This run uses the IHP SG13G2 PDK with a modified .lib file. The gates' delay, capacitance and power values were changed, so the results differ from those of the original IHP SG13G2. The other PDK files (.lef, .gds, wire RC) are unchanged.

## src/rtl/ocpapb_fifo.sv

```systemverilog
// +----------------------------------------------------------------------------+
// | ocpapb_fifo                                                                |
// | APB-push / OCP-pop byte FIFO with occupancy, sticky overflow and flush.    |
// | Revision: 1.0                                                              |
// +----------------------------------------------------------------------------+
`default_nettype none

module ocpapb_fifo #(
  parameter int APB_ADDR_WIDTH  = 32,
  parameter int OCP_ADDR_WIDTH  = 32,
  parameter int DATA_WIDTH      = 32,
  parameter int FIFO_DEPTH      = 256,
  parameter int FIFO_DATA_WIDTH = 8
) (
  input  logic                      clk,
  input  logic                      rst,
  input  logic [APB_ADDR_WIDTH-1:0] apb_paddr,
  input  logic                      apb_psel,
  input  logic                      apb_penable,
  input  logic                      apb_pwrite,
  input  logic [DATA_WIDTH-1:0]     apb_pwdata,
  output logic [DATA_WIDTH-1:0]     apb_prdata,
  output logic                      apb_pready,
  input  logic [OCP_ADDR_WIDTH-1:0] ocp_maddr,
  input  logic [2:0]                ocp_mcmd,
  input  logic [DATA_WIDTH-1:0]     ocp_mdata,
  input  logic [DATA_WIDTH/8-1:0]   ocp_mbyteen,
  output logic                      ocp_scmdaccept,
  output logic [DATA_WIDTH-1:0]     ocp_sdata,
  output logic [1:0]                ocp_sresp
);

  localparam int unsigned    c_AW        = $clog2(FIFO_DEPTH);
  localparam logic [c_AW:0]  c_FULL      = (c_AW + 1)'(FIFO_DEPTH);
  localparam logic [2:0]     c_CMD_IDLE  = 3'd0;
  localparam logic [2:0]     c_CMD_READ  = 3'd2;
  localparam logic [1:0]     c_RESP_NULL = 2'd0;
  localparam logic [1:0]     c_RESP_DVA  = 2'd1;

  typedef enum logic [0:0] {
    S_SETUP  = 1'b0,
    S_ENABLE = 1'b1
  } apb_state_t;

  apb_state_t                 r_apb_state;
  logic                       r_pready;
  logic [DATA_WIDTH-1:0]      r_prdata;
  logic [DATA_WIDTH-1:0]      r_sdata;
  logic [1:0]                 r_sresp;
  logic [FIFO_DATA_WIDTH-1:0] r_mem [FIFO_DEPTH];
  logic [c_AW-1:0]            r_wr_ptr;
  logic [c_AW-1:0]            r_rd_ptr;
  logic [c_AW:0]              r_count;
  logic                       r_ovf;

  logic                  w_empty;
  logic                  w_full;
  logic [31:0]           w_status;
  logic                  w_apb_commit;
  logic                  w_apb_fifo_wr;
  logic                  w_apb_ctrl_wr;
  logic                  w_push;
  logic                  w_drop;
  logic                  w_pop;
  logic                  w_flush;
  logic                  w_ovf_clr;
  logic [DATA_WIDTH-1:0] w_prdata_nxt;
  logic [DATA_WIDTH-1:0] w_sdata_nxt;
  logic                  w_unused;

  assign w_empty  = (r_count == '0);
  assign w_full   = (r_count == c_FULL);
  assign w_status = {w_empty, w_full, r_ovf, 12'b0, {(16 - c_AW){1'b0}}, r_count};

  assign w_apb_commit  = (r_apb_state == S_ENABLE) && apb_psel && apb_penable;
  assign w_apb_fifo_wr = w_apb_commit && apb_pwrite && (apb_paddr == '0);
  assign w_apb_ctrl_wr = w_apb_commit && apb_pwrite && (apb_paddr == APB_ADDR_WIDTH'(4));
  assign w_push        = w_apb_fifo_wr && !w_full;
  assign w_drop        = w_apb_fifo_wr && w_full;
  assign w_flush       = w_apb_ctrl_wr && apb_pwdata[1];
  assign w_ovf_clr     = w_apb_ctrl_wr && apb_pwdata[0];
  assign w_pop         = (ocp_mcmd == c_CMD_READ) && (ocp_maddr == '0) && !w_empty;

  always_comb begin
    w_prdata_nxt = '1;
    if (apb_paddr == '0)
      w_prdata_nxt = w_status;
    else if (apb_paddr == APB_ADDR_WIDTH'(4))
      w_prdata_nxt = '0;
  end

  // Pop data reads the pre-edge rd_ptr, so a same-cycle flush cannot disturb it.
  always_comb begin
    w_sdata_nxt = '0;
    if (ocp_mcmd == c_CMD_READ) begin
      if (ocp_maddr == '0) begin
        if (w_empty)
          w_sdata_nxt = {1'b1, 31'b0};
        else
          w_sdata_nxt = {1'b0, w_full, {(30 - FIFO_DATA_WIDTH){1'b0}}, r_mem[r_rd_ptr]};
      end else if (ocp_maddr == OCP_ADDR_WIDTH'(4)) begin
        w_sdata_nxt = w_status;
      end else begin
        w_sdata_nxt = '1;
      end
    end
  end

  always_ff @(posedge clk) begin
    if (rst) begin
      r_apb_state <= S_SETUP;
      r_pready    <= 1'b0;
      r_prdata    <= '0;
    end else begin
      case (r_apb_state)
        S_SETUP: begin
          r_pready <= 1'b0;
          if (apb_psel && apb_penable)
            r_apb_state <= S_ENABLE;
        end
        S_ENABLE: begin
          r_apb_state <= S_SETUP;
          r_pready    <= w_apb_commit;
          if (w_apb_commit && !apb_pwrite)
            r_prdata <= w_prdata_nxt;
        end
        default: begin
          r_apb_state <= S_SETUP;
          r_pready    <= 1'b0;
        end
      endcase
    end
  end

  always_ff @(posedge clk) begin
    if (rst) begin
      r_wr_ptr <= '0;
      r_rd_ptr <= '0;
      r_count  <= '0;
      r_ovf    <= 1'b0;
    end else begin
      if (w_flush) begin
        r_wr_ptr <= '0;
        r_rd_ptr <= '0;
        r_count  <= '0;
      end else begin
        if (w_push)
          r_wr_ptr <= r_wr_ptr + 1'b1;
        if (w_pop)
          r_rd_ptr <= r_rd_ptr + 1'b1;
        case ({w_push, w_pop})
          2'b10:   r_count <= r_count + 1'b1;
          2'b01:   r_count <= r_count - 1'b1;
          default: r_count <= r_count;
        endcase
      end
      if (w_ovf_clr)
        r_ovf <= 1'b0;
      else if (w_drop)
        r_ovf <= 1'b1;
    end
  end

  always_ff @(posedge clk) begin
    if (w_push && !rst)
      r_mem[r_wr_ptr] <= apb_pwdata[FIFO_DATA_WIDTH-1:0];
  end

  always_ff @(posedge clk) begin
    if (rst) begin
      r_sdata <= '0;
      r_sresp <= c_RESP_NULL;
    end else begin
      r_sdata <= w_sdata_nxt;
      r_sresp <= (ocp_mcmd != c_CMD_IDLE) ? c_RESP_DVA : c_RESP_NULL;
    end
  end

  assign apb_prdata     = r_prdata;
  assign apb_pready     = r_pready;
  assign ocp_sdata      = r_sdata;
  assign ocp_sresp      = r_sresp;
  assign ocp_scmdaccept = 1'b1;

  assign w_unused = &{1'b0, ocp_mdata, ocp_mbyteen, apb_pwdata[DATA_WIDTH-1:FIFO_DATA_WIDTH]};

endmodule

`default_nettype wire

```

## config.mk

```make
export PLATFORM = ihp-sg13g2
export DESIGN_NAME = ocpapb_fifo
export DESIGN_NICKNAME = d
export VERILOG_FILES = /design/src/rtl/ocpapb_fifo.sv
export SDC_FILE = /design/constraint.sdc
export NUM_CORES = 2
export LEC_CHECK = 0
export ABC_CLOCK_PERIOD_IN_PS = 2700
export BUFFER_PORTS_ARGS = -buffer_cell sg13g2_buf_2
export CAP_MARGIN = 30
export CORE_ASPECT_RATIO = 1.4
export CORE_MARGIN = 20
export CORE_UTILIZATION = 61
export DETAILED_ROUTE_END_ITERATION = 16
export GPL_TIMING_DRIVEN = 1
export HOLD_SLACK_MARGIN = 0.12
export LIB_FILES = /design/modified/sg13g2_stdcell_typ_1p20V_25C.lib
export PLACE_DENSITY = 0.91
export SYNTH_ARGS = -nofsm -noshare
export SYNTH_HDL_FRONTEND = slang
export SYNTH_SLANG_ARGS = --single-unit
```

## constraint.sdc

```tcl
create_clock -name clk -period 2.7 [get_ports clk]
set_input_delay 0.27 -clock clk [delete_from_list [all_inputs] [get_ports clk]]
set_output_delay 0.27 -clock clk [all_outputs]
set_load 0.02 [all_outputs]
```

## ihp-sg13g2_excerpts/config.mk

```make
# Excerpt of ihp-sg13g2/config.mk
# A value set with ?= is a default, which the design's own settings replace.
export DONT_USE_CELLS += \
sg13g2_lgcp_1 \
sg13g2_sighold \
sg13g2_slgcp_1 \
sg13g2_dfrbp_2
export CORE_MARGIN ?= 17.5
export PLACE_DENSITY ?= 0.65
export MIN_ROUTING_LAYER    ?= Metal2
export MAX_ROUTING_LAYER    ?= Metal5
```

## ihp-sg13g2_excerpts/tech.lef

```lef
# Excerpt of ihp-sg13g2/lef/sg13g2_tech.lef
LAYER Metal2
  TYPE ROUTING ;
  DIRECTION VERTICAL ;
  PITCH 0.48 ;
  WIDTH 0.20 ;
END Metal2
LAYER Metal3
  TYPE ROUTING ;
  DIRECTION HORIZONTAL ;
  PITCH 0.42 ;
  WIDTH 0.20 ;
END Metal3
LAYER Metal4
  TYPE ROUTING ;
  DIRECTION VERTICAL ;
  PITCH 0.48 ;
  WIDTH 0.20 ;
END Metal4
LAYER Metal5
  TYPE ROUTING ;
  DIRECTION HORIZONTAL ;
  PITCH 0.42 ;
  WIDTH 0.20 ;
END Metal5
# Excerpt of ihp-sg13g2/lef/sg13g2_stdcell.lef
SITE CoreSite
  CLASS CORE ;
  SIZE 0.48 BY 3.78 ;
END CoreSite
```

## ihp-sg13g2_excerpts/setRC.tcl

```tcl
# Excerpt of ihp-sg13g2/setRC.tcl
# Resistance in kohm and capacitance in pF, per um of wire. Final timing uses extracted values instead.
set_layer_rc -layer Metal2 -resistance 2.53519E-03 -capacitance 1.69121E-04
set_layer_rc -layer Metal3 -resistance 1.54329E-03 -capacitance 1.82832E-04
set_layer_rc -layer Metal4 -resistance 6.31424E-04 -capacitance 1.66454E-04
set_layer_rc -layer Metal5 -resistance 6.84051E-04 -capacitance 8.57431E-05
set_wire_rc -signal -resistance 2.07259E-03 -capacitance 1.73072E-04
set_wire_rc -clock -resistance 2.48603E-03 -capacitance 1.44812E-04
```

## ihp-sg13g2_excerpts/modified/cells.lib

```liberty
/* modified .lib: these are not the original PDK's values */
/* Excerpt of the modified library that the flow read. It holds, for a selection of cell families,
   the type with the most total area after synthesis. Some cells of the worst setup path after
   synthesis are included. Some of that path's arcs have their delay table, with only the index
   points near the path's slews and loads. The other tables are samples, cut to their first index
   points. Everything else is left out. */
/* /design/modified/sg13g2_stdcell_typ_1p20V_25C.lib (modified) */
library (sg13g2_stdcell_typ_1p20V_25C) {
  delay_model : table_lookup;
  capacitive_load_unit (1,pf);
  leakage_power_unit : "1pW";
  time_unit : "1ns";
  voltage_unit : "1V";
  nom_voltage : 1.2;
  power_lut_template (POWER_7x7ds1) {
    variable_1 : input_transition_time;
    variable_2 : total_output_net_capacitance;
  }
  lu_table_template (TIMING_DELAY_7x7ds1) {
    variable_1 : input_net_transition;
    variable_2 : total_output_net_capacitance;
  }
  power_lut_template (passive_POWER_7x1ds1) {
    variable_1 : input_transition_time;
  }
  cell (sg13g2_a22oi_1) {
    area : 10.8486;
    cell_leakage_power : 151.363;
    pin (Y) {
      direction : "output";
      function : "!((A1*A2)+(B1*B2))";
      max_capacitance : 0.3;
      timing () {
        related_pin : "A1";
        timing_sense : negative_unate;
        timing_type : combinational;
        cell_rise (TIMING_DELAY_7x7ds1) {
          index_1 ("0.0186, 0.0966");
          index_2 ("0.001, 0.0234");
          values ( \
            "0.0448825, 0.154006", \
            "0.0680832, 0.18165" \
          );
        }
      }
    }
    pin (A1) {
      direction : "input";
      capacitance : 0.00332086;
    }
    pin (A2) {
      direction : "input";
      capacitance : 0.00331239;
    }
    pin (B1) {
      direction : "input";
      capacitance : 0.00325052;
    }
    pin (B2) {
      direction : "input";
      capacitance : 0.00322647;
    }
  }
  cell (sg13g2_and2_1) {
    area : 9.072;
    cell_leakage_power : 280.724;
    pin (X) {
      direction : "output";
      function : "(A*B)";
      max_capacitance : 0.3;
    }
    pin (A) {
      direction : "input";
      capacitance : 0.00274596;
    }
    pin (B) {
      direction : "input";
      capacitance : 0.00273901;
    }
  }
  cell (sg13g2_and4_2) {
    area : 16.3296;
    pin (X) {
      direction : "output";
      function : "(A*B*C*D)";
      max_capacitance : 0.6;
      timing () {
        related_pin : "D";
        timing_sense : positive_unate;
        timing_type : combinational;
        cell_fall (TIMING_DELAY_7x7ds1) {
          index_1 ("0.0186, 0.0966");
          index_2 ("0.001, 0.0468, 0.078");
          values ( \
            "0.0923605, 0.164203, 0.202181", \
            "0.136498, 0.208818, 0.246726" \
          );
        }
      }
    }
    pin (A) {
      direction : "input";
      capacitance : 0.00256356;
    }
    pin (B) {
      direction : "input";
      capacitance : 0.00269199;
    }
    pin (C) {
      direction : "input";
      capacitance : 0.00268962;
    }
    pin (D) {
      direction : "input";
      capacitance : 0.00269687;
    }
  }
  cell (sg13g2_buf_1) {
    area : 7.2576;
    cell_leakage_power : 104.801;
    pin (X) {
      direction : "output";
      function : "A";
      max_capacitance : 0.3;
      internal_power () {
        related_pin : "A";
        rise_power (POWER_7x7ds1) {
          index_1 ("0.0186, 0.0966");
          index_2 ("0.001, 0.0234");
          values ( \
            "0.0104002, 0.0111464", \
            "0.00990635, 0.010518" \
          );
        }
      }
    }
    pin (A) {
      direction : "input";
      capacitance : 0.00210495;
    }
  }
  cell (sg13g2_buf_8) {
    area : 23.5872;
    pin (X) {
      direction : "output";
      function : "A";
      max_capacitance : 2.4;
      timing () {
        related_pin : "A";
        timing_sense : positive_unate;
        timing_type : combinational;
        cell_fall (TIMING_DELAY_7x7ds1) {
          index_1 ("0.0186, 0.0966");
          index_2 ("0.001, 0.1872");
          values ( \
            "0.0643016, 0.131156", \
            "0.102202, 0.17029" \
          );
        }
      }
    }
    pin (A) {
      direction : "input";
      capacitance : 0.00796618;
    }
  }
  cell (sg13g2_dfrbpq_1) {
    area : 48.9888;
    cell_leakage_power : 786.195;
    pin (Q) {
      direction : "output";
      function : "IQ";
      max_capacitance : 0.3;
      timing () {
        related_pin : "CLK";
        timing_sense : non_unate;
        timing_type : rising_edge;
        cell_fall (TIMING_DELAY_7x7ds1) {
          index_1 ("0.0186, 0.0966");
          index_2 ("0.001, 0.0234, 0.039");
          values ( \
            "0.197485, 0.267671, 0.311976", \
            "0.245624, 0.315972, 0.360452" \
          );
        }
      }
    }
    pin (CLK) {
      direction : "input";
      capacitance : 0.00271429;
      internal_power () {
        rise_power (passive_POWER_7x1ds1) {
          index_1 ("0.0186, 0.0966");
          values ( \
            "0.0154655, 0.0149247" \
          );
        }
      }
    }
    pin (D) {
      direction : "input";
      capacitance : 0.00139123;
    }
    pin (RESET_B) {
      direction : "input";
      capacitance : 0.00498493;
    }
    ff (IQ,IQN) {
      clear : "RESET_B'";
      clocked_on : "CLK";
      next_state : "D";
    }
  }
  cell (sg13g2_inv_1) {
    area : 5.4432;
    cell_leakage_power : 107.105;
    pin (Y) {
      direction : "output";
      function : "!(A)";
      max_capacitance : 0.3;
      timing () {
        related_pin : "A";
        timing_sense : negative_unate;
        timing_type : combinational;
        cell_rise (TIMING_DELAY_7x7ds1) {
          index_1 ("0.0186, 0.0966, 0.174");
          index_2 ("0.001, 0.0234, 0.039");
          values ( \
            "0.0302301, 0.124798, 0.188361", \
            "0.0585551, 0.187247, 0.253343", \
            "0.0727052, 0.236714, 0.310518" \
          );
        }
      }
    }
    pin (A) {
      direction : "input";
      capacitance : 0.00249468;
    }
  }
  cell (sg13g2_mux2_1) {
    area : 18.144;
    cell_leakage_power : 325.167;
    pin (X) {
      direction : "output";
      function : "(!S*A0)+(S*A1)";
      max_capacitance : 0.3;
      timing () {
        related_pin : "A0";
        timing_sense : positive_unate;
        timing_type : combinational;
        cell_rise (TIMING_DELAY_7x7ds1) {
          index_1 ("0.0186, 0.0966");
          index_2 ("0.001, 0.0234");
          values ( \
            "0.0964255, 0.182619", \
            "0.13977, 0.226369" \
          );
        }
      }
      internal_power () {
        related_pin : "S";
        rise_power (POWER_7x7ds1) {
          index_1 ("0.0186, 0.0966, 0.174");
          index_2 ("0.001, 0.0234");
          values ( \
            "0.0117998, 0.0122946", \
            "0.0116811, 0.0121507", \
            "0.0116405, 0.0120181" \
          );
        }
      }
    }
    pin (A0) {
      direction : "input";
      capacitance : 0.00269713;
    }
    pin (A1) {
      direction : "input";
      capacitance : 0.00279807;
    }
    pin (S) {
      direction : "input";
      capacitance : 0.0048988;
    }
  }
  cell (sg13g2_nand2_1) {
    area : 7.2576;
    cell_leakage_power : 104.807;
    pin (Y) {
      direction : "output";
      function : "!(A*B)";
      max_capacitance : 0.3;
    }
    pin (A) {
      direction : "input";
      capacitance : 0.00277049;
    }
    pin (B) {
      direction : "input";
      capacitance : 0.002859;
    }
  }
  cell (sg13g2_nand4_1) {
    area : 10.8864;
    pin (Y) {
      direction : "output";
      function : "!(A*B*C*D)";
      max_capacitance : 0.3;
      timing () {
        related_pin : "D";
        timing_sense : negative_unate;
        timing_type : combinational;
        cell_fall (TIMING_DELAY_7x7ds1) {
          index_1 ("0.174, 0.3294");
          index_2 ("0.001, 0.0234");
          values ( \
            "0.11385, 0.282092", \
            "0.137241, 0.318614" \
          );
        }
      }
    }
    pin (A) {
      direction : "input";
      capacitance : 0.00275619;
    }
    pin (B) {
      direction : "input";
      capacitance : 0.00288993;
    }
    pin (C) {
      direction : "input";
      capacitance : 0.00290791;
    }
    pin (D) {
      direction : "input";
      capacitance : 0.00287937;
    }
  }
  cell (sg13g2_nor2_1) {
    area : 7.2576;
    cell_leakage_power : 121.068;
    pin (Y) {
      direction : "output";
      function : "!(A+B)";
      max_capacitance : 0.3;
    }
    pin (A) {
      direction : "input";
      capacitance : 0.00273661;
    }
    pin (B) {
      direction : "input";
      capacitance : 0.00262715;
    }
  }
  cell (sg13g2_nor4_2) {
    area : 21.7728;
    pin (Y) {
      direction : "output";
      function : "!(A+B+C+D)";
      max_capacitance : 0.6;
      timing () {
        related_pin : "C";
        timing_sense : negative_unate;
        timing_type : combinational;
        cell_rise (TIMING_DELAY_7x7ds1) {
          index_1 ("0.0186, 0.0966");
          index_2 ("0.001, 0.0468");
          values ( \
            "0.0997237, 0.399492", \
            "0.12553, 0.427966" \
          );
        }
      }
    }
    pin (A) {
      direction : "input";
      capacitance : 0.00518299;
    }
    pin (B) {
      direction : "input";
      capacitance : 0.00514544;
    }
    pin (C) {
      direction : "input";
      capacitance : 0.00510485;
    }
    pin (D) {
      direction : "input";
      capacitance : 0.00498057;
    }
  }
  cell (sg13g2_o21ai_1) {
    area : 9.072;
    cell_leakage_power : 257.079;
    pin (Y) {
      direction : "output";
      function : "!((A1+A2)*B1)";
      max_capacitance : 0.3;
      timing () {
        related_pin : "A1";
        timing_sense : negative_unate;
        timing_type : combinational;
        cell_rise (TIMING_DELAY_7x7ds1) {
          index_1 ("0.0186, 0.0966, 0.174");
          index_2 ("0.001, 0.0234");
          values ( \
            "0.0862255, 0.288479", \
            "0.122999, 0.330281", \
            "0.14691, 0.366057" \
          );
        }
      }
    }
    pin (A1) {
      direction : "input";
      capacitance : 0.00279839;
    }
    pin (A2) {
      direction : "input";
      capacitance : 0.0027727;
    }
    pin (B1) {
      direction : "input";
      capacitance : 0.00266399;
    }
  }
  cell (sg13g2_or4_1) {
    area : 14.5152;
    cell_leakage_power : 259.388;
    pin (X) {
      direction : "output";
      function : "(A+B+C+D)";
      max_capacitance : 0.3;
      timing () {
        related_pin : "C";
        timing_sense : positive_unate;
        timing_type : combinational;
        cell_fall (TIMING_DELAY_7x7ds1) {
          index_1 ("0.0186, 0.0966");
          index_2 ("0.001, 0.0234");
          values ( \
            "0.249357, 0.379316", \
            "0.287798, 0.418714" \
          );
        }
      }
    }
    pin (A) {
      direction : "input";
      capacitance : 0.00315718;
    }
    pin (B) {
      direction : "input";
      capacitance : 0.00304652;
    }
    pin (C) {
      direction : "input";
      capacitance : 0.00300656;
    }
    pin (D) {
      direction : "input";
      capacitance : 0.00290639;
    }
  }
  cell (sg13g2_tiehi) {
    area : 7.2576;
    cell_leakage_power : 72.5826;
    pin (L_HI) {
      direction : "output";
      function : "1";
    }
  }
  cell (sg13g2_xnor2_1) {
    area : 14.5152;
    cell_leakage_power : 198.662;
    pin (Y) {
      direction : "output";
      function : "!(A^B)";
      max_capacitance : 0.3;
      timing () {
        related_pin : "A";
        timing_sense : non_unate;
        timing_type : combinational;
        cell_rise (TIMING_DELAY_7x7ds1) {
          index_1 ("0.0186, 0.0966");
          index_2 ("0.001, 0.0234");
          values ( \
            "0.055484, 0.190143", \
            "0.0835766, 0.222955" \
          );
        }
      }
    }
    pin (A) {
      direction : "input";
      capacitance : 0.00584666;
    }
    pin (B) {
      direction : "input";
      capacitance : 0.00529184;
    }
  }
}
```

The following results are with the modified .lib, not the original.
# Word-level counts from Yosys, hierarchy flattened
# Memory sizes are Yosys's and may differ from the RTL's. A register that Yosys moved wholly into a read port is not among the register bits.
# Cells that the tools add are included.
[totals]
register_bits = 94
ram_bits = 2048
in_bits = 140
output_inout_bits = 68
wordCells = 63
mem_count = 1
[memory_table]
columns = ["memory", "words", "word_bits", "read_ports", "rd_ports_with_merged_regs", "wr", "line", "rtl"]
rows = [
  ["r_mem", 256, 8, 1, 1, 1, "50", "logic [FIFO_DATA_WIDTH-1:0] r_mem [FIFO_DEPTH];"],
]
[classes]
add_sub_neg = 4
eq_ne = 6
muxes = 14
n_bitwise = 2
reduce_logical = 27
[op_table]
columns = ["op", "count"]
rows = [
  ["$mux W32", 5],
  ["$eq A32 B3 Y1 const B", 2],
  ["$logic_not A32 Y1", 2],
  ["$pmux W9 S2", 1],
  ["$add A8 B1 Y8 const B", 2],
  ["$mux W8", 2],
  ["$logic_and A1 B1 Y1", 14],
  ["$add A9 B1 Y9 const B", 1],
  ["$eq A9 B9 Y1 const B", 1],
  ["$logic_not A9 Y1", 1],
  ["$sub A9 B1 Y9 const B", 1],
  ["$reduce_or A2 Y1", 3],
  ["$logic_not A1 Y1", 4],
  ["$mux W1", 4],
  ["$pmux W1 S2", 2],
  ["$eq A3 B2 Y1 const B", 1],
  ["$reduce_bool A3 Y1", 1],
  ["$eq A2 B1 Y1 const B", 1],
  ["$eq A2 B2 Y1 const B", 1],
  ["$not A1 Y1", 2],
  ["$reduce_and A2 Y1", 1],
  ["$reduce_bool A2 Y1", 1],
]

# Longest topological paths before layout
[depth]
ltp_word = 8
mapped_depth = 14
mapped_depth_nobuf = 7

# Worst setup path after synthesis
# OpenSTA, ideal clock, no wires.
[synth_timing]
path_type = "reg-to-reg"
start = "register r_count[0]"
end = "register r_count[8]"
setup_time_ps = 162
arrival_ps = 1841
required_time_ps = 2538
setup_slack_ps = 697
path_stages_with_launch = 12
path_buffers = 4
synth_period_minus_slack_ps = 2003
cell_sequence = "dfrbpq_1 buf_16 or4_1 buf_4 or4_1 buf_4 and4_2 buf_8 nor4_2 nand4_1 and3_1 nor3_2"
[synth_between]
elab_chain_len = 5
word_cells_on_any_way = 12
cone_classes = "add/sub: 2; eq/ne: 3; mux: 1; reduce/logical: 6"
[synth_rtl]
columns = ["item", "line", "rtl"]
rows = [
  ["from (decl)", "53", "logic [c_AW:0] r_count;"],
  ["from (signal assigned)", "152", "2'b10: r_count <= r_count + 1'b1;"],
  ["from (signal assigned)", "153", "2'b01: r_count <= r_count - 1'b1;"],
  ["from (signal assigned)", "154", "default: r_count <= r_count;"],
  ["branches (longest 5 deep; another with $sub A9 B1 Y9)", "--", ""],
]
# Several ways; the timed one is not identified.
# A chain may end at the register's enable or synchronous reset.

# Final worst setup path
[layout_timing]
start = "register r_count[1]"
end = "memory r_mem[218][2]"
[layout_between]
elab_chain_len = 6
[layout_rtl]
columns = ["item", "line", "rtl"]
rows = [
  ["$eq A9 B9 Y1", "72", "assign w_full = (r_count == c_FULL);"],
  ["$logic_not A1 Y1", "78", "assign w_push = w_apb_fifo_wr && !w_full;"],
  ["$logic_and A1 B1 Y1", "78", ""],
  ["$logic_and A1 B1 Y1", "165", "if (w_push && !rst)"],
  ["$mux W1", "165", ""],
  ["$mux W1 (implied by the code)", "166", "r_mem[r_wr_ptr] <= apb_pwdata[FIFO_DATA_WIDTH-1:0];"],
  ["to (decl)", "50", ""],
]
# Every way passes these cells.

# Use of the excerpt's cells after synthesis
[synth_cell_usage]
columns = ["lib_cell", "count", "area_um2"]
rows = [
  ["dfrbpq_1", 2111, 103415.4],
  ["mux2_1", 2158, 39154.8],
  ["buf_1", 394, 2859.5],
  ["buf_8", 119, 2806.9],
  ["nand2_1", 387, 2808.7],
  ["nor2_1", 121, 878.2],
  ["a22oi_1", 71, 770.3],
  ["o21ai_1", 82, 743.9],
  ["nand4_1", 26, 283.0],
  ["xnor2_1", 16, 232.2],
  ["and2_1", 24, 217.7],
  ["inv_1", 28, 152.4],
  ["or4_1", 7, 101.6],
  ["nor4_2", 3, 65.3],
  ["and4_2", 1, 16.3],
  ["tiehi", 1, 7.3],
  ["other types (21)", 1244, 27909.1],
  ["all cells", 6793, 182422.5],
]

# Slew, load and delay along the worst setup path after synthesis
# OpenSTA, ideal clock, no wires.
[synth_path_start]
path_type = "reg-to-reg"
launch_clk_at_ns = 0.0000
[synth_path_arcs]
columns = ["lib_cell", "arc", "edge_in_out", "in_slew_ns", "load_cap_pF", "cell_delay_ns"]
rows = [
  ["dfrbpq_1", "CLK->Q", "rise->fall", 0.0000, 0.0156, 0.2317],
  ["buf_16", "A->X", "fall->fall", 0.0721, 0.0275, 0.0952],
  ["or4_1", "A->X", "fall->fall", 0.0234, 0.0033, 0.2953],
  ["buf_4", "A->X", "fall->fall", 0.0646, 0.0106, 0.0930],
  ["or4_1", "C->X", "fall->fall", 0.0254, 0.0033, 0.2660],
  ["buf_4", "A->X", "fall->fall", 0.0646, 0.0193, 0.0993],
  ["and4_2", "D->X", "fall->fall", 0.0318, 0.0078, 0.1105],
  ["buf_8", "A->X", "fall->fall", 0.0328, 0.0211, 0.0784],
  ["nor4_2", "C->Y", "fall->rise", 0.0245, 0.0174, 0.2089],
  ["nand4_1", "D->Y", "rise->fall", 0.2238, 0.0059, 0.1589],
  ["and3_1", "C->X", "fall->fall", 0.1019, 0.0052, 0.1265],
  ["nor3_2", "B->Y", "fall->rise", 0.0319, 0.0014, 0.0770],
]
[synth_capture]
arrival_ns = 1.8407
required_time_ns = 2.5376
setup_slack_ns = 0.6969

The following results are with the modified .lib, not the original.
==> impl_metrics.ini <==
[yosys]
ys_ff_latch = 2111
syn_area_sq_um = 182000
synth_compound_area_frac = 0.0144
postSynthAreaPerCell_sq_um = 26.9
muxShareOfSynthArea = 0.324
synthTopCellsByArea = dfrbpq_1 57%, mux2_1 21%, mux4_1 11%
yosys_warnings = 1
yosys.area_share.simple = 0.0373
synth_cell_types = 37
post_synth_xor_area_fraction = 0.00175
syn_inst = 6793
ys_seq_area_frac = 0.567
yosys.area.top_type = dfrbpq_1
synth_comb_area_leader = multiplexers
synth_top_cell_area_share = 0.567

[outcome]
violations = max-fanout violations, negative setup slack
outcome = complete, but fails checks

[floorplanning]
die-height_um = 687
die_w_um = 502
core_area_sq_um = 297000
dieArea_sq_um = 345000
start_util = 0.615
n_tap_cell = 0
ios = 208
row_count = 170

[drt]
drt_wl_total_um = 543000
vias_per_cell = 8.10
wl_per_cell_um = 55.8
firstDrtPassIters = 8
wl_metal3_um = 191000
drc = 0
num_vias = 78700
drtIter0Drc = 10600
postRouteAntennaNets = 0
wl_metal2_um = 248000
wl_metal4_um = 99400

[clock_network]
clk_latency_ps = 480
clock-sinks = 2111
clockBufferDepth = 4
cts_buffers = 345
cts_tree = built
root_buffer = buf_16
path_clk_slew_ps = 30
htreeDepth = 6

[global_routing]
gr-total-overflow = 0
grt_max_degree = 17
grt_pass1_wl_um = 704000
antenna_found_initial = 0
grt_usage = 0.183
grt_pass1_vias = 72800

[power_and_ir_drop]
powerDensity_nw_per_um2 = 494
ir_drop_mv = 13.6
total_power_mw = 107
p_leak_nw = 8860

[final_layout]
final_cell_mix = 2158 x mux2_1, 2112 x tiehi, 2109 x dfrbpq_1
multiInputGateArea_sq_um = 68800
fillers = 9448
nets = 9839
final_area_sq_um = 217000
antenna_cells = 0
syn2layout_area_growth_pct = 19.2
seq_area_sq_um = 103000
drive_gt1_frac = 0.106
layout_commonest_cell = mux2_1

[worst_setup_path]
reg2reg_slack_ps = -200
crit_path_cell_trace = or4_1 -> nor4_2 -> nor3_2 -> nand2_2 -> buf_1 -> nor4_1 -> buf_2 -> buf_4 -> buf_1 -> nand2_1 -> buf_2 -> mux2_1
r2r_end = r_mem[218][2]
worst_ep_arrival_time_ps = 3180
slowest_delay_ps = 380
critPathCapture = r_mem[218][2]
ff2ff_path_depth = 12
worst_path_max_delay_cell = dfrbpq_1
cp.required_ps = 2980
end_kind = register
setup.worst_path.start_class = register
cp-startpoint = r_count[1]
crit_type = register to register
cp_max_fo = 8
regToRegStartpoint = r_count[1]

[sta]
fin_crit_ps = 2900
finalCritPeriodShare = 1.07
rsz0062_at_grt = true
drv_slew = 0
hold_viol_final = 0
fin_skew_ps = 33.3
setup_viol = 144
relSlewSlack = 0.733
layout_setup_ws_ps = -200
drv_fanout = 1
fmax_ghz = 0.345
hold_ws_ps = 262
tightest_slew_ps = 668

[placed_design]
pre_cts_ws_ps = -509
gp_congestion = 0.544
io_buffers = 145
place_area_sq_um = 200000
place_hpwl_um = 302000

[flow_run]
maxCapViolCount = 0

[min_path]
hp-class = input pin to register
==> cell type report <==
cell class / instances / share of cell area
inverters: 31 / 0.000826
clock inverters: 1 / 0.0000250
clock buffers: 369 / 0.0770
repair buffers: 1326 / 0.0592
multi-input cells: 3771 / 0.317
tie cells: 2113 / 0.0705
flip-flops and latches: 2111 / 0.476
==> Yosys cell counts, drive strengths merged <==
| master | number |
|---|---|
| mux2 | 2158 |
| dfrbpq | 2111 |
| buf | 878 |
| mux4 | 522 |
| nand2 | 387 |
| nor2 | 121 |
| o21ai | 82 |
| a22oi | 71 |
| nand3 | 61 |
| a21oi | 52 |
| nor3 | 52 |
| nor4 | 48 |
| nand2b | 43 |
| a221oi | 35 |
| inv | 31 |
| nor2b | 27 |
| nand4 | 26 |
| and2 | 24 |
| xnor2 | 16 |
| a21o | 10 |
| and3 | 8 |
| or4 | 7 |
| xor2 | 6 |
| or2 | 5 |
| and4 | 4 |
| nand3b | 4 |
| or3 | 2 |
| tiehi | 1 |
| tielo | 1 |
==> worst min-delay path by stage <==
| stage | cells after the start | slack, ps | to | start |
|---|---|---|---|---|
| global placement | 1 | 330 | r_apb_state | r_apb_state |
| CTS | 4 | 120 | r_ovf | apb_paddr[2] |
| global route | 2 | 150 | r_mem[93][2] | apb_pwdata[2] |
| detailed placement | 2 | 360 | apb_prdata[31] | apb_prdata[31] |
| floorplan | 1 | 310 | r_apb_state | r_apb_state |
| finish | 2 | 260 | r_mem[93][2] | apb_pwdata[2] |
==> cells by family after synthesis <==
logic type,count (synthesis)
AOI/OAI and AO/OA,250
and+or+nand+nor,819
xor gates and xnor gates,22
muxes,2680
buffers and inverters,909
DFF,2111
other,2
==> metal layers <==
layer / global-route usage / share of wire
Metal2: 0.458 / 0.46
Metal3: 0.233 / 0.35
Metal4: 0.0638 / 0.18
Metal5: 0.00212 / 0.0076
==> critical path: cells and delay by family (launching register included) <==
kind	cells	cell delay, ps
buffers and inverters	5	900
flip-flops	1	380
multiplexers	1	270
AND/OR/NAND/NOR	6	1170
==> state kept, by name (all words and copies together) (netlist names), named ones only <==
| name | count |
|---|---|
| ocp_sresp | 1 |
| ocp_sdata | 13 |
| apb_pready | 1 |
| r_wr_ptr | 8 |
| r_apb_state | 1 |
| r_ovf | 1 |
| apb_prdata | 13 |
| r_mem | 2048 |
| r_count | 9 |
| r_rd_ptr | 8 |
==> per-stage QoR <==
stage,utilization,std cells,setup TNS (ps)
floorplan,-,8904,0
global placement,0.675,9335,-109
detailed placement,0.675,9336,-3120
CTS,0.732,9717,0
global route,0.733,9722,-9100
finish,0.733,9722,-9690
==> where the power goes <==
part,internal (mW),switching [mW],total (mW)
Combinational,0.253,0.997,1.25
Clock,36.2,10.6,46.9
Sequential,59.3,0.00389,59.3
==> repair_timing <==
item	CTS	global route
endpoints found under the setup margin	9	1057
hold endpoints to repair	12	0
setup buffers	0	5
hold buffers	11	0
pin swaps	1	8
gates resized for setup	9	24
No activity file was read; power rests on OpenSTA's default activity.
